===== config.mk =====
export PLATFORM = asap7
export DESIGN_NAME = mem_access_unit_flat
export DESIGN_NICKNAME = d
export VERILOG_FILES = /design/src/rtl/mem_access_unit_pkg.sv /design/src/rtl/mem_access_unit_if.sv /design/src/rtl/mem_access_unit_load_store_align.sv /design/src/rtl/mem_access_unit.sv /design/src/flat_wrapper.sv
export SDC_FILE = /design/constraint.sdc
export NUM_CORES = 1
export LEC_CHECK = 0
export BUFFER_PORTS_ARGS = -buffer_cell BUFx4_ASAP7_75t_R
export CAP_MARGIN = 20
export CORE_MARGIN = 2.5
export CORE_UTILIZATION = 59
export CORNER = BC
export CTS_BUF_LIST = BUFx8_ASAP7_75t_R
export DETAILED_ROUTE_END_ITERATION = 8
export PLACE_DENSITY = 0.91
export REMOVE_ABC_BUFFERS = 1
export SLEW_MARGIN = 40
export SYNTH_ARGS = -nofsm -noshare
export SYNTH_HDL_FRONTEND = slang
export SYNTH_SLANG_ARGS = --single-unit

===== constraint.sdc =====
# times in ps, capacitances in fF
create_clock -name CLK -period 560 [get_ports CLK]
set_input_delay 112 -clock CLK [delete_from_list [all_inputs] [get_ports CLK]]
set_output_delay 112 -clock CLK [all_outputs]
set_load 1 [all_outputs]

===== src/rtl/mem_access_unit_pkg.sv =====
// Shared definitions for the MEM stage: load/store size codes, write-back
// source select codes, FSM state encoding and byte-enable patterns.
package mem_access_unit_pkg;

   // FUNC3 codes for loads and stores
   localparam logic [2:0] F3_B  = 3'b000;
   localparam logic [2:0] F3_H  = 3'b001;
   localparam logic [2:0] F3_W  = 3'b010;
   localparam logic [2:0] F3_BU = 3'b100;
   localparam logic [2:0] F3_HU = 3'b101;

   // write-back value select
   localparam logic [1:0] WB_SEL_ALU = 2'b00;
   localparam logic [1:0] WB_SEL_MEM = 2'b01;
   localparam logic [1:0] WB_SEL_PC4 = 2'b10;

   // byte enables
   localparam logic [3:0] BE_NONE    = 4'b0000;
   localparam logic [3:0] BE_BYTE0   = 4'b0001;
   localparam logic [3:0] BE_LO_HALF = 4'b0011;
   localparam logic [3:0] BE_HI_HALF = 4'b1100;
   localparam logic [3:0] BE_WORD    = 4'b1111;

   typedef enum logic [1:0] {
      ST_IDLE   = 2'd0,
      ST_ACCESS = 2'd1,
      ST_DONE   = 2'd2
   } mau_state_t;

   typedef enum logic [1:0] {
      SZ_BYTE = 2'd0,
      SZ_HALF = 2'd1,
      SZ_WORD = 2'd2
   } access_size_t;

   // Unknown FUNC3 values fall back to a full-word access.
   function automatic access_size_t access_size(input logic [2:0] func3);
      access_size_t sz;
      case (func3)
         F3_B, F3_BU: sz = SZ_BYTE;
         F3_H, F3_HU: sz = SZ_HALF;
         default:     sz = SZ_WORD;
      endcase
      return sz;
   endfunction

endpackage


===== src/rtl/mem_access_unit_if.sv =====
// Data-memory bus between the MEM stage (master) and the data memory (slave).
//
// Handshake: the master raises exactly one of D_MEM_READ / D_MEM_WRITE together
// with address, write data and byte enables, and holds all of them stable
// until a rising edge at which D_MEM_BUSYWAIT is 0; that edge completes the
// transfer (read data is sampled on it) and the request drops after it. The
// master may also withdraw a request (wait-limit abort or reset) without a
// completing edge.
interface mem_access_unit_if;
   logic        D_MEM_READ;
   logic        D_MEM_WRITE;
   logic [31:0] D_MEM_ADDR;
   logic [31:0] D_MEM_WRITEDATA;
   logic [3:0]  D_MEM_BYTE_EN;
   logic [31:0] D_MEM_READDATA;
   logic        D_MEM_BUSYWAIT;

   modport master (
      output D_MEM_READ, D_MEM_WRITE, D_MEM_ADDR, D_MEM_WRITEDATA, D_MEM_BYTE_EN,
      input  D_MEM_READDATA, D_MEM_BUSYWAIT
   );

   modport slave (
      input  D_MEM_READ, D_MEM_WRITE, D_MEM_ADDR, D_MEM_WRITEDATA, D_MEM_BYTE_EN,
      output D_MEM_READDATA, D_MEM_BUSYWAIT
   );
endinterface


===== src/rtl/mem_access_unit_load_store_align.sv =====
// Combinational lane logic: store byte enables and data replication, load
// byte/half extraction with sign or zero extension, and misalignment detect.
// Misaligned halfword/word accesses are truncated to natural alignment here;
// whether they are issued at all is decided by the caller.
module load_store_align
   import mem_access_unit_pkg::*;
(
   input  logic [1:0]  addr_lo,
   input  logic [2:0]  func3,
   input  logic [31:0] store_data,
   input  logic [31:0] read_data,
   output logic [3:0]  byte_en,
   output logic [31:0] store_word,
   output logic [31:0] load_value,
   output logic        misaligned
);

   access_size_t size;
   logic [1:0]   a;
   logic [7:0]   sel_byte;
   logic [15:0]  sel_half;
   logic         is_signed;

   // decode size, steer store lanes and extract/extend load data
   always_comb begin
      size       = access_size(func3);
      is_signed  = ~func3[2];
      a          = addr_lo;
      misaligned = 1'b0;
      byte_en    = BE_NONE;
      store_word = store_data;
      load_value = read_data;
      sel_byte   = 8'h00;
      sel_half   = 16'h0000;
      case (size)
         SZ_BYTE: begin
            byte_en    = BE_BYTE0 << a;
            store_word = {4{store_data[7:0]}};
            sel_byte   = read_data[{a, 3'b000} +: 8];
            load_value = is_signed ? {{24{sel_byte[7]}}, sel_byte} : {24'h000000, sel_byte};
         end
         SZ_HALF: begin
            misaligned = addr_lo[0];
            a          = {addr_lo[1], 1'b0};
            byte_en    = a[1] ? BE_HI_HALF : BE_LO_HALF;
            store_word = {2{store_data[15:0]}};
            sel_half   = a[1] ? read_data[31:16] : read_data[15:0];
            load_value = is_signed ? {{16{sel_half[15]}}, sel_half} : {16'h0000, sel_half};
         end
         default: begin
            misaligned = |addr_lo;
            a          = 2'b00;
            byte_en    = BE_WORD;
            store_word = store_data;
            load_value = read_data;
         end
      endcase
   end

endmodule


===== src/rtl/mem_access_unit.sv =====
// MEM stage of the RV32IM pipeline with the MEM/WB register. Runs a
// request/busywait handshake against the data memory, stalls the front of the
// pipeline while an access is outstanding and aborts after WAIT_LIMIT access
// cycles. Optional build macro: MISALIGN_TRAP_EN (misaligned accesses are not
// issued and raise MISALIGN_EXC instead of being truncated).
module mem_access_unit
   import mem_access_unit_pkg::*;
#(
   parameter int WAIT_LIMIT = 255
) (
   input  logic                     CLK,
   input  logic                     RESET,
   input  logic [31:0]              ALU_RES_EXMEM,
   input  logic [31:0]              DATA_2_EXMEM,
   input  logic [31:0]              PC_EXMEM,
   input  logic [2:0]               FUNC3_EXMEM,
   input  logic                     MEM_READ_EN_EXMEM,
   input  logic                     MEM_WRITE_EN_EXMEM,
   input  logic                     REG_WRITE_EN_EXMEM,
   input  logic [1:0]               WB_VALUE_SEL_EXMEM,
   input  logic [4:0]               REG_WRITE_ADDR_EXMEM,
   mem_access_unit_if.master        dmem,
   output logic [31:0]              ALU_RES_MEM,
   output logic                     STALL,
   output logic [31:0]              WRITE_DATA_WB,
   output logic [4:0]               REG_WRITE_ADDR_WB,
   output logic                     REG_WRITE_EN_WB,
   output logic                     BUS_ERR,
   output logic                     MISALIGN_EXC,
   output mau_state_t               STATE_DBG
);

   localparam int CW = $clog2(WAIT_LIMIT + 1);

   mau_state_t  state_q, state_d;
   logic [CW-1:0] cnt_q, cnt_d;
   logic        stall_int;
   logic        complete;
   logic        abort;
   logic        mem_op;
   logic        trap;
   logic        issue;
   logic [3:0]  lane_be;
   logic [31:0] lane_wdata;
   logic [31:0] lane_load;
   logic        misaligned;
   logic [31:0] load_q;
   logic [31:0] wb_value;
   logic        wb_en_d;

   load_store_align u_align (
      .addr_lo    (ALU_RES_EXMEM[1:0]),
      .func3      (FUNC3_EXMEM),
      .store_data (DATA_2_EXMEM),
      .read_data  (dmem.D_MEM_READDATA),
      .byte_en    (lane_be),
      .store_word (lane_wdata),
      .load_value (lane_load),
      .misaligned (misaligned)
   );

   assign mem_op = MEM_READ_EN_EXMEM | MEM_WRITE_EN_EXMEM;

`ifdef MISALIGN_TRAP_EN
   assign trap = mem_op & misaligned;
`else
   logic unused_misaligned;
   assign unused_misaligned = misaligned;
   assign trap = 1'b0;
`endif

   assign issue       = mem_op & ~trap;
   assign ALU_RES_MEM = ALU_RES_EXMEM;
   assign STALL       = RESET & stall_int;
   assign STATE_DBG   = state_q;

   // state register and wait counter
   always_ff @(posedge CLK or negedge RESET) begin
      if (!RESET) begin
         state_q <= ST_IDLE;
         cnt_q   <= '0;
      end else begin
         state_q <= state_d;
         cnt_q   <= cnt_d;
      end
   end

   // next state, stall, and access completion/abort decode
   always_comb begin
      state_d   = state_q;
      cnt_d     = cnt_q;
      stall_int = 1'b0;
      complete  = 1'b0;
      abort     = 1'b0;
      case (state_q)
         ST_IDLE: begin
            cnt_d = '0;
            if (issue) begin
               stall_int = 1'b1;
               state_d   = ST_ACCESS;
            end
         end
         ST_ACCESS: begin
            stall_int = 1'b1;
            cnt_d     = cnt_q + CW'(1);
            if (!dmem.D_MEM_BUSYWAIT) begin
               complete = 1'b1;
               state_d  = ST_DONE;
            end else if (cnt_q == CW'(WAIT_LIMIT - 1)) begin
               abort   = 1'b1;
               state_d = ST_DONE;
            end
         end
         ST_DONE: begin
            cnt_d   = '0;
            state_d = ST_IDLE;
         end
         default: begin
            cnt_d   = '0;
            state_d = ST_IDLE;
         end
      endcase
   end

   // memory request registers: launched from IDLE, dropped when ACCESS ends
   always_ff @(posedge CLK or negedge RESET) begin
      if (!RESET) begin
         dmem.D_MEM_READ      <= 1'b0;
         dmem.D_MEM_WRITE     <= 1'b0;
         dmem.D_MEM_ADDR      <= 32'h0;
         dmem.D_MEM_WRITEDATA <= 32'h0;
         dmem.D_MEM_BYTE_EN   <= BE_NONE;
      end else if (state_q == ST_IDLE && issue) begin
         // a store wins when both enables are set
         dmem.D_MEM_WRITE     <= MEM_WRITE_EN_EXMEM;
         dmem.D_MEM_READ      <= MEM_READ_EN_EXMEM & ~MEM_WRITE_EN_EXMEM;
         dmem.D_MEM_ADDR      <= {ALU_RES_EXMEM[31:2], 2'b00};
         dmem.D_MEM_WRITEDATA <= lane_wdata;
         dmem.D_MEM_BYTE_EN   <= MEM_WRITE_EN_EXMEM ? lane_be : BE_NONE;
      end else if (complete || abort) begin
         dmem.D_MEM_READ    <= 1'b0;
         dmem.D_MEM_WRITE   <= 1'b0;
         dmem.D_MEM_BYTE_EN <= BE_NONE;
      end
   end

   // capture formatted load data on completion; flag a wait-limit abort
   always_ff @(posedge CLK or negedge RESET) begin
      if (!RESET) begin
         load_q  <= 32'h0;
         BUS_ERR <= 1'b0;
      end else begin
         BUS_ERR <= abort;
         if (complete) begin
            load_q <= lane_load;
         end
      end
   end

   // write-back source select and write enable for the MEM/WB register
   always_comb begin
      wb_value = 32'h0;
      case (WB_VALUE_SEL_EXMEM)
         WB_SEL_ALU: wb_value = ALU_RES_EXMEM;
         WB_SEL_MEM: wb_value = load_q;
         WB_SEL_PC4: wb_value = PC_EXMEM + 32'd4;
         default:    wb_value = 32'h0;
      endcase
      wb_en_d = 1'b0;
      case (state_q)
         // plain ALU/JAL instructions pass straight through; any mem op here is
         // either issuing (bubble) or trapped (suppressed)
         ST_IDLE: wb_en_d = REG_WRITE_EN_EXMEM & ~mem_op;
         ST_DONE: wb_en_d = REG_WRITE_EN_EXMEM & ~BUS_ERR
                            & ~(MEM_READ_EN_EXMEM & MEM_WRITE_EN_EXMEM);
         default: wb_en_d = 1'b0;
      endcase
   end

   // MEM/WB pipeline register, loaded on every edge
   always_ff @(posedge CLK or negedge RESET) begin
      if (!RESET) begin
         WRITE_DATA_WB     <= 32'h0;
         REG_WRITE_ADDR_WB <= 5'd0;
         REG_WRITE_EN_WB   <= 1'b0;
      end else begin
         WRITE_DATA_WB     <= wb_value;
         REG_WRITE_ADDR_WB <= REG_WRITE_ADDR_EXMEM;
         REG_WRITE_EN_WB   <= wb_en_d;
      end
   end

`ifdef MISALIGN_TRAP_EN
   // one-cycle exception pulse for a suppressed misaligned access
   always_ff @(posedge CLK or negedge RESET) begin
      if (!RESET) begin
         MISALIGN_EXC <= 1'b0;
      end else begin
         MISALIGN_EXC <= (state_q == ST_IDLE) & trap;
      end
   end
`else
   assign MISALIGN_EXC = 1'b0;
`endif

endmodule


===== src/flat_wrapper.sv =====
// flat-port wrapper written by rule: the top's interface ports become plain ports
module mem_access_unit_flat import mem_access_unit_pkg::*;
#(
   parameter int WAIT_LIMIT = 255
)
  (CLK, RESET, ALU_RES_EXMEM, DATA_2_EXMEM, PC_EXMEM, FUNC3_EXMEM, MEM_READ_EN_EXMEM, MEM_WRITE_EN_EXMEM, REG_WRITE_EN_EXMEM, WB_VALUE_SEL_EXMEM, REG_WRITE_ADDR_EXMEM, ALU_RES_MEM, STALL, WRITE_DATA_WB, REG_WRITE_ADDR_WB, REG_WRITE_EN_WB, BUS_ERR, MISALIGN_EXC, STATE_DBG, dmem_D_MEM_READ, dmem_D_MEM_WRITE, dmem_D_MEM_ADDR, dmem_D_MEM_WRITEDATA, dmem_D_MEM_BYTE_EN, dmem_D_MEM_READDATA, dmem_D_MEM_BUSYWAIT);
  mem_access_unit_if dmem_i ();
  input  logic CLK;
  input  logic RESET;
  input  logic [31:0] ALU_RES_EXMEM;
  input  logic [31:0] DATA_2_EXMEM;
  input  logic [31:0] PC_EXMEM;
  input  logic [2:0] FUNC3_EXMEM;
  input  logic MEM_READ_EN_EXMEM;
  input  logic MEM_WRITE_EN_EXMEM;
  input  logic REG_WRITE_EN_EXMEM;
  input  logic [1:0] WB_VALUE_SEL_EXMEM;
  input  logic [4:0] REG_WRITE_ADDR_EXMEM;
  output logic [31:0] ALU_RES_MEM;
  output logic STALL;
  output logic [31:0] WRITE_DATA_WB;
  output logic [4:0] REG_WRITE_ADDR_WB;
  output logic REG_WRITE_EN_WB;
  output logic BUS_ERR;
  output logic MISALIGN_EXC;
  output mau_state_t STATE_DBG;
  output wire logic [$bits(dmem_i.D_MEM_READ)-1:0] dmem_D_MEM_READ;
  output wire logic [$bits(dmem_i.D_MEM_WRITE)-1:0] dmem_D_MEM_WRITE;
  output wire logic [$bits(dmem_i.D_MEM_ADDR)-1:0] dmem_D_MEM_ADDR;
  output wire logic [$bits(dmem_i.D_MEM_WRITEDATA)-1:0] dmem_D_MEM_WRITEDATA;
  output wire logic [$bits(dmem_i.D_MEM_BYTE_EN)-1:0] dmem_D_MEM_BYTE_EN;
  input wire logic [$bits(dmem_i.D_MEM_READDATA)-1:0] dmem_D_MEM_READDATA;
  input wire logic [$bits(dmem_i.D_MEM_BUSYWAIT)-1:0] dmem_D_MEM_BUSYWAIT;
  assign dmem_D_MEM_READ = dmem_i.D_MEM_READ;
  assign dmem_D_MEM_WRITE = dmem_i.D_MEM_WRITE;
  assign dmem_D_MEM_ADDR = dmem_i.D_MEM_ADDR;
  assign dmem_D_MEM_WRITEDATA = dmem_i.D_MEM_WRITEDATA;
  assign dmem_D_MEM_BYTE_EN = dmem_i.D_MEM_BYTE_EN;
  assign dmem_i.D_MEM_READDATA = dmem_D_MEM_READDATA;
  assign dmem_i.D_MEM_BUSYWAIT = dmem_D_MEM_BUSYWAIT;
  mem_access_unit #(.WAIT_LIMIT(WAIT_LIMIT)) u_core (.CLK(CLK), .RESET(RESET), .ALU_RES_EXMEM(ALU_RES_EXMEM), .DATA_2_EXMEM(DATA_2_EXMEM), .PC_EXMEM(PC_EXMEM), .FUNC3_EXMEM(FUNC3_EXMEM), .MEM_READ_EN_EXMEM(MEM_READ_EN_EXMEM), .MEM_WRITE_EN_EXMEM(MEM_WRITE_EN_EXMEM), .REG_WRITE_EN_EXMEM(REG_WRITE_EN_EXMEM), .WB_VALUE_SEL_EXMEM(WB_VALUE_SEL_EXMEM), .REG_WRITE_ADDR_EXMEM(REG_WRITE_ADDR_EXMEM), .dmem(dmem_i), .ALU_RES_MEM(ALU_RES_MEM), .STALL(STALL), .WRITE_DATA_WB(WRITE_DATA_WB), .REG_WRITE_ADDR_WB(REG_WRITE_ADDR_WB), .REG_WRITE_EN_WB(REG_WRITE_EN_WB), .BUS_ERR(BUS_ERR), .MISALIGN_EXC(MISALIGN_EXC), .STATE_DBG(STATE_DBG));
endmodule

==> Yosys cells after proc, flatten, opt, wreduce, memory -nomap -nowiden <==
Cells that the tools add are included.
{ "classes": {"addsub": 2, "eq_ne": 11, "n_shift": 2, "mux": 28, "bitwise": 11, "n_reduce_logical": 10} }
{ "ops": {"columns": ["op", "count"], "rows": [
  ["$pmux 32 s2", 2],
  ["$pmux 32 s3", 1],
  ["$mux 32", 2],
  ["$add 32x3->32 const B", 1],
  ["$shiftx 32x6->8", 1],
  ["$mux 16", 1],
  ["$mux 4", 4],
  ["$mux 1", 9],
  ["$add 8x1->8 const B", 1],
  ["$eq 8x8->1 const B", 1],
  ["$mux 8", 1],
  ["$pmux 2 s2", 2],
  ["$pmux 4 s2", 1],
  ["$and 1x1->1", 6],
  ["$eq 2x1->1 const B", 3],
  ["$eq 3x3->1 const B", 2],
  ["$logic_not 2->1", 3],
  ["$mux 2", 3],
  ["$eq 2x2->1 const B", 2],
  ["$not 1->1", 4],
  ["$pmux 1 s2", 2],
  ["$reduce_or 2->1", 2],
  ["$shl 1x2->4 const A", 1],
  ["$eq 3x1->1 const B", 1],
  ["8 further kinds", 8]
]} }
{ "word_totals": {"reg_bits": 149, "input_bits": 144, "output_inout_bits": 145} }

==> Depth between registers and ports, before layout <==
Gate-level depths: netlist of the first run.
{ "logic_depth": {"word_depth": 7, "ltp_mapped": 7, "ltp_nobuf": 5} }

==> By module <==
From an unflattened synthesis of the first run, not the netlist that was laid out.
{ "unflattened": {"hier_cells": 900, "hier_area_um2": 124.776} }
{ "by_module_without_submodules": {"columns": ["mod", "n_inst", "cells_per_inst", "area_per_inst_um2", "seq_area_each_um2"], "rows": [
  ["mem_access_unit", 1, 732, 107.863, 56.483],
  ["load_store_align", 1, 168, 16.913, 0.000]
]} }

==> Worst setup path after synthesis of the first run <==
No wires, ideal clock.
{ "synth_timing": {"path_type": "input-to-output", "startpoint": "in MEM_WRITE_EN_EXMEM", "endpoint": "out STALL", "arrival_time_ps": 176.2, "setup_slack_ps": 271.8, "stages": 3, "path_buffers": 1, "cell_sequence": "OA21x2 > BUFx2 > OA21x2"} }
{ "synth_via": {"elab_chain_cells": 4} }
{ "synth_lines": {"columns": ["element", "line", "source"], "rows": [
  ["from (decl)", "flat_wrapper.sv:15", "input logic MEM_WRITE_EN_EXMEM;"],
  ["$or 1x1->1", "mem_access_unit.sv:62", "assign mem_op = MEM_READ_EN_EXMEM | MEM_WRITE_EN_EXMEM;"],
  ["$mux 1", "mem_access_unit.sv:98", "if (issue) begin"],
  ["$pmux 1 s2", "mem_access_unit.sv:95", "case (state_q)"],
  ["$and 1x1->1", "mem_access_unit.sv:74", "assign STALL = RESET & stall_int;"],
  ["to (decl)", "flat_wrapper.sv:20", "output logic STALL;"]
]} }
Every way passes these cells.

==> Worst setup path after layout of the first run <==
{ "layout_timing": {"startpoint": "reg u_core.state_q[1] (netlist: u_core.STATE_DBG[1])", "endpoint": "out STALL"} }
{ "layout_via": {"elab_chain_cells": 3, "word_cells_on_any_way": 4, "classes_between": "1 x eq/ne; 1 x mux; 1 x bitwise; 1 x reduce/logical"} }
{ "layout_lines": {"columns": ["element", "line", "source"], "rows": [
  ["from (decl)", "mem_access_unit.sv:35", "mau_state_t state_q, state_d;"],
  ["from (signal assigned)", "mem_access_unit.sv:83", "state_q <= state_d;"],
  ["$eq 2x1->1 or $logic_not 2->1 (tied branches)", "mem_access_unit.sv:95", null],
  ["$pmux 1 s2 (*)", "mem_access_unit.sv:95", null],
  ["$and 1x1->1 (*)", "mem_access_unit.sv:74", null]
]} }
Mark *: on every way between the ends. The rest lies on a longest branch, timed or not.

==> metrics.yaml, run 1 <==
status: "complete, no violations"
layout_commonest_cell: "BUFx4"
leakage_nw: 82.0
cpMostUsedCell: "OA21x2"
final_util_pct: 79.9
antennaDiodeCount: 0
drv_cap: 0
cts.hold.buffers_added: 0
p_switching_mw: 0.600
use_m4_pct: 7.21
syn_area_um2: 122
final_nets: 1394
synth_cell_types: 40
ctsHtreeMaxLevel: 4
clk_path_buf_depth: 2
clk_pin_slew_ps: 15
pin_count: 289
crit_chain: "AND2x2 > OA21x2 > OA21x2 > BUFx4"
fin_worst_skew_ps: 4.17
postCtsSetupRepairBufs: 0
insertion_delay_ps: 49
rsz0062_at_grt: "no"
crit_fanout: 62
power_density_nw_per_um2: 11400
netlist_top_cells_area: "DFFASRHQNx1 46%, AO21x1 6.2%, AND2x2 5.4%"
hold_violations: 0
vias: 9763
final_cell_mix: "285 x BUFx4, 149 x DFFASRHQNx1, 149 x TIEHIx1"
clock-root-buffer: "BUFx8"
grt_use_m2_pct: 21.6
drcViolationCount: 0
synth_seq_area_share_pct: 46.2
die_area_um2: 376
ir_drop_uv: 3730
placedCellCount: 1333
p_int_mw: 1.22
arrival_ps: 270
avgSynthCellArea_um2: 0.141
m3_usage_pct: 19.4
gr-total-overflow: 0
ys_ff_latch: 149
fmax_ghz: 2.62
grt.total_usage_pct: 10.7
grt_pass1_vias: 8986
finalNonFillerCells: 1367
cts_resized: 0
timing.reg2reg.setup_slack_ps: 298
die_y_um: 19.4
viasPerCell: 7.14
io_buffer_count: 285
tightestPinTransition_ps: 172
slowest_delay_ps: 67
syn_inst: 869
dp_hpwl_um: 2760
layout_setup_ws_ps: 178
setup_viol: 0
cp-end-kind: "primary output"
fin_crit_sh_pct: 68.2
startpoint_type: "flip-flop"
drt_iter0_drc: 356
wirelength_um: 3460
initial_utilization_pct: 60.8
seqPwrFrac_pct: 38.1
antenna_left: 0
hold_class: "flip-flop to flip-flop"
swShare_pct: 33.0
synth_top_cell_area_share_pct: 46.2
crit_slowest_cell: "DFFASRHQNx1"
fin_tns_setup_ps: 0
clock_sinks: 149
post-route-min-period_ps: 382
preCtsSetupSlack_ps: 188
slew_headroom_pct: 46.4
yosysTopAreaCell: "DFFASRHQNx1"
ys_warn_count: 1
design.core.area_um2: 201
gr-max-usage-layer: "M2"
crit_type: "flip-flop to primary output"
gp_congestion: 0.606
cts_tree: "done"
dr.pass1.iters: 4
combPwrFrac_pct: 44.7
drive_above_1_share_pct: 41.4
numCtsBuffers: 17
drv_slew: 0
die_x_um: 19.4
grt_max_degree: 112
area_delta_synth_final_pct: 31.4
row_count: 52
critPathRequiredTime_ps: 448
p_clk_share_pct: 17.2
wl_per_cell_um: 2.53
grt_pass1_wl_um: 5120
-- critical path, delay by kind of cell, from the launching register on --
family	cells	cell delay, ps
AND/OR/NAND/NOR	1	30
flip-flops	1	67
AO/OA/AOI/OAI	2	100
buffers and inverters	1	19
-- synth_stat cells --
cell,number
AO221x1,5
AO221x2,1
BUFx4f,1
DFFASRHQNx1,149
AOI22x1,16
AO22x1,8
AND2x4,1
AO222x2,21
INVx2,2
OAI21x1,9
TIEHIx1,1
OR5x1,1
AO32x1,14
AO21x2,2
OAI22x1,18
AO22x2,1
AO21x1,87
BUFx2,74
AND3x1,25
OA211x2,8
AOI21x1,9
INVx1,132
BUFx3,5
TIELOx1,1
AND4x1,13
OR3x1,13
INVx3,1
BUFx6f,2
XOR2x1,5
NOR2x1,12
NAND2x1,65
XNOR2x2,18
AND5x2,1
OA21x2,43
AND5x1,5
OR4x1,1
XOR2x2,8
OR2x2,11
AND4x2,5
AND2x2,75
-- registers in the layout, indices dropped and copies added, names as in the netlist --
name                         count
u_core.BUS_ERR                   1
u_core.cnt_q                     8
u_core.REG_WRITE_EN_WB           1
u_core.dmem.D_MEM_ADDR          30
u_core.load_q                   32
u_core.STATE_DBG                 2
u_core.dmem.D_MEM_READ           1
u_core.dmem.D_MEM_BYTE_EN        4
u_core.dmem.D_MEM_WRITEDATA     32
u_core.dmem.D_MEM_WRITE          1
u_core.REG_WRITE_ADDR_WB         5
u_core.WRITE_DATA_WB            32
-- routing by layer --
| layer | share of wire [%] | routed length (µm) | up-vias |
|---|---|---|---|
| M7 | 0 | 0 | - |
| M6 | 0 | 0 | 0 |
| M5 | 7.6 | 262 | 8 |
| M4 | 18 | 606 | 159 |
| M3 | 44 | 1520 | 843 |
| M2 | 31 | 1070 | 5259 |
| M1 | - | - | 3494 |
-- through the flow --
step	power [mW]	area, µm²	hold WS (ps)
2_1_floorplan	1.17	122	37.0
3_5_place_dp	1.52	156	38.3
3_3_place_gp	1.49	155	38.3
5_1_grt	1.88	160	38.0
4_1_cts	1.83	160	36.8
6_report	1.82	160	37.1
-- power groups by stage --
stage / clock network, mW / registers (mW) / logic [mW]
3_5_place_dp: 0 / 0.703 / 0.814
4_1_cts: 0.314 / 0.695 / 0.817
6_report: 0.313 / 0.695 / 0.814
3_3_place_gp: 0 / 0.699 / 0.796
5_1_grt: 0.327 / 0.702 / 0.851
2_1_floorplan: 0 / 0.687 / 0.484
-- final timing paths --
kind | cells past startpoint | end | from
setup / recovery | 4 | STALL | u_core.STATE_DBG[1]
hold / removal | 1 | u_core.WRITE_DATA_WB[9] | u_core.load_q[9]
setup reg to reg | 4 | u_core.dmem.D_MEM_WRITEDATA[23] | u_core.STATE_DBG[1]
hold reg to reg | 1 | u_core.WRITE_DATA_WB[9] | u_core.load_q[9]
max in group asynchronous | 2 | u_core.dmem.D_MEM_WRITEDATA[17] | RESET
min in group asynchronous | 1 | u_core.dmem.D_MEM_ADDR[25] | RESET
-- final cells by class --
cell class,instances,area (µm²)
timing repair buffer,294,30.3
fill,1020,40.5
clock buffer,18,3.15
sequential,149,56.5
tap,104,3.03
multi-input combinational,501,53.4
tie,152,6.65
inverter,135,5.96
clock inverter,14,1.44
-- logic make-up after synthesis --
group / share of synthesized area [%]
AO/OA/AOI/OAI: 22.6
XOR/XNOR: 4.13
buffers and inverters: 9.99
flip-flops: 46.2
other: 0.0716
AND/OR/NAND/NOR: 17.0
Power figures use the tool's default switching activity.
==> inputs of run 2 (changes only) <==
- ABC_AREA: not set -> 1
- CORE_UTILIZATION: 59 -> 50
- PLACE_DENSITY: 0.91 -> 0.81
- clock period: 560 -> 350 ps (I/O delays scaled with it)
==> metrics.yaml, run 2 <==
tightestPinTransition_ps: 184  # +12.1 ps
antennaDiodeCount: 0  # unchanged
hold_violations: 0  # unchanged
die_area_um2: 452  # +20%
yosys-top-cells-count: "216 x INVx1, 149 x DFFASRHQNx1, 127 x NOR2x1, 112 x NAND2x1, 111 x AO21x1"
synth_top_cell_area_share_pct: 42.7  # -3.6 points
crit_slowest_cell: "DFFASRHQNx1"
crit_chain: "INVx1 > NOR2x1 > OA21x2 > BUFx4"
crit_fanout: 12  # -81%
clk_pin_slew_ps: 18  # +3 ps
grt_max_degree: 109  # -2.7%
final_util_pct: 66.8  # -13 points
post-route-min-period_ps: 282
drv_cap: 0  # unchanged
synth_most_common_cell: "INVx1"
fill_cells: 1367  # +34%
leakage_nw: 83.7  # +2.0%
syn_area_um2: 132  # +8.4%
grt_pass1_vias: 9458  # +5.3%
dr.pass1.iters: 4  # unchanged
reg_top3: "u_core.WRITE_DATA_WB (32), u_core.dmem.D_MEM_WRITEDATA (32), u_core.load_q (32)"
stdcell_area_um2: 172  # +7.4%
clk_path_buf_depth: 2  # unchanged
slew_headroom_pct: 42.6  # -3.8 points
pin_count: 289  # unchanged
fin_crit_sh_pct: 80.5
ff_latch_area_um2: 56.5  # unchanged
dp_hpwl_um: 3020  # +9.1%
dpl-instance-area_um2: 166  # +7.0%
cts_tree: "done"
drive_above_1_share_pct: 29.8  # -12 points
gr-total-overflow: 0  # unchanged
crit_cells: 4  # unchanged
preCtsSetupSlack_ps: 76.0  # -112 ps
synth_seq_area_share_pct: 42.7  # -3.6 points
power.total_mw: 3.07  # +68%
die_y_um: 21.3  # +9.7%
cp-end-kind: "primary output"
fin_worst_skew_ps: 5.64  # +1.47 ps
clock-root-buffer: "BUFx8"
slowest_delay_ps: 59  # -8 ps
area_delta_synth_final_pct: 30.1
insertion_delay_ps: 52  # +3 ps
synth_ff_type: "DFFASRHQNx1"
setup_viol: 0  # unchanged
final_cell_mix: "285 x BUFx4, 216 x INVx1, 149 x DFFASRHQNx1, 149 x TIEHIx1, 126 x NOR2x1"
io_buffer_count: 285  # unchanged
layout_setup_ws_ps: 68.2  # -110 ps
crit_family: "flip-flops"
multiInputGateArea_um2: 60.3  # +13%
yosysTopAreaCell: "DFFASRHQNx1"
grt_pass1_wl_um: 5460  # +6.6%
gp_congestion: 0.588  # -3.0%
postCtsSetupRepairBufs: 0  # unchanged
wirelength_um: 3730  # +7.7%
cts.hold.buffers_added: 0  # unchanged
design.core.area_um2: 258  # +28%
wl_per_cell_um: 2.40  # -5.3%
viasPerCell: 6.64  # -7.0%
grt.total_usage_pct: 9.63  # -1.1 points
hold_depth: 1  # unchanged
ys_ff_latch: 149  # unchanged
ys_warn_count: 1  # unchanged
layout_commonest_cell: "BUFx4"
holdWs_ps: 21.8  # -15.3 ps
async_reset_ff_share_pct: 100  # unchanged
numCtsBuffers: 17  # unchanged
final_nets: 1569  # +13%
crit_type: "flip-flop to primary output"
drv_slew: 0  # unchanged
netlist_top_cells_area: "DFFASRHQNx1 43%, NOR2x1 8.4%, NAND2x1 7.4%"
fmax_ghz: 3.55
syn_inst: 1039  # +20%
die_x_um: 21.3  # +9.7%
cp_num_buf_inv: 2  # +1
status: "complete, no violations"
clock_sinks: 149  # unchanged
drt_iter0_drc: 251  # -29%
rsz0062_at_grt: "no"
drcViolationCount: 0  # unchanged
ctsHtreeMaxLevel: 4  # unchanged
startpoint_type: "flip-flop"
hold_class: "input pin to flip-flop"
arrival_ps: 212  # -58 ps
rr_worst_depth: 5  # +1
power_density_nw_per_um2: 17800  # +57%
synth_cell_types: 34  # -15%
cts_resized: 0  # unchanged
antenna_left: 0  # unchanged
avgSynthCellArea_um2: 0.127  # -9.4%
row_count: 59  # +13%
vias: 10300  # +5.9%
initial_utilization_pct: 51.3  # -9.5 points
critPathRequiredTime_ps: 280  # -168 ps
ir_drop_uv: 6270  # +68%
run 2: cell count changes after synthesis, sizes merged, moves of 21 or more:
cell | previous run | this run
AO21 | 89 | 111
AND2 | 76 | 18
AO222 | 21 | 0
OAI21 | 9 | 35
NOR2 | 12 | 132
INV | 135 | 219
NAND2 | 65 | 116
run 2: per-layer routing:
layer / GRT usage [%] / wire length, µm
M7: 0 / 0
M6: 0 / 0
M5: 3.66 / 209
M4: 6.65 / 640
M3: 17.2 / 1600
M2: 20.3 / 1270
run 2: cells by family after synthesis:
family | count (synthesis) | synth area share (%)
simple gates | 297 | 20.8
compound gates | 277 | 22.5
buf+inv | 296 | 11.7
xor+xnor | 18 | 2.19
other cells | 2 | 0.0661
flops | 149 | 42.7
run 2: stage by stage:
step / std cells / setup TNS (ps)
after detailed placement: 1523 / 0
after floorplan: 1112 / -3673
after CTS: 1555 / 0
after global routing: 1556 / 0
after global placement: 1523 / 0
final: 1556 / 0
run 2: report_power, final:
group	internal [mW]	switching [mW]	total [mW]
Clock	0.262	0.288	0.550
Sequential	0.967	0.135	1.10
Combinational	0.741	0.675	1.42
run 2: worst paths after layout:
check,from,endpoint,slack [ps]
worst min register to register,u_core.dmem.D_MEM_BYTE_EN[1],u_core.dmem.D_MEM_BYTE_EN[1],38
worst max-delay path,u_core.STATE_DBG[1],STALL,68
worst min-delay path,REG_WRITE_ADDR_EXMEM[3],u_core.REG_WRITE_ADDR_WB[3],22
worst max register to register,u_core.STATE_DBG[1],u_core.dmem.D_MEM_ADDR[23],113
min in group asynchronous,RESET,u_core.dmem.D_MEM_ADDR[10],25
max in group asynchronous,RESET,u_core.dmem.D_MEM_WRITEDATA[18],200
run 2: layout make-up:
cell class / instances / area share, %
clock buffer: 18 / 1.83
clock inverter: 14 / 1.40
tap: 118 / 2.00
inverter: 219 / 5.59
multi-input combinational: 592 / 35.0
timing repair buffer: 294 / 17.5
tie: 152 / 3.86
sequential: 149 / 32.8
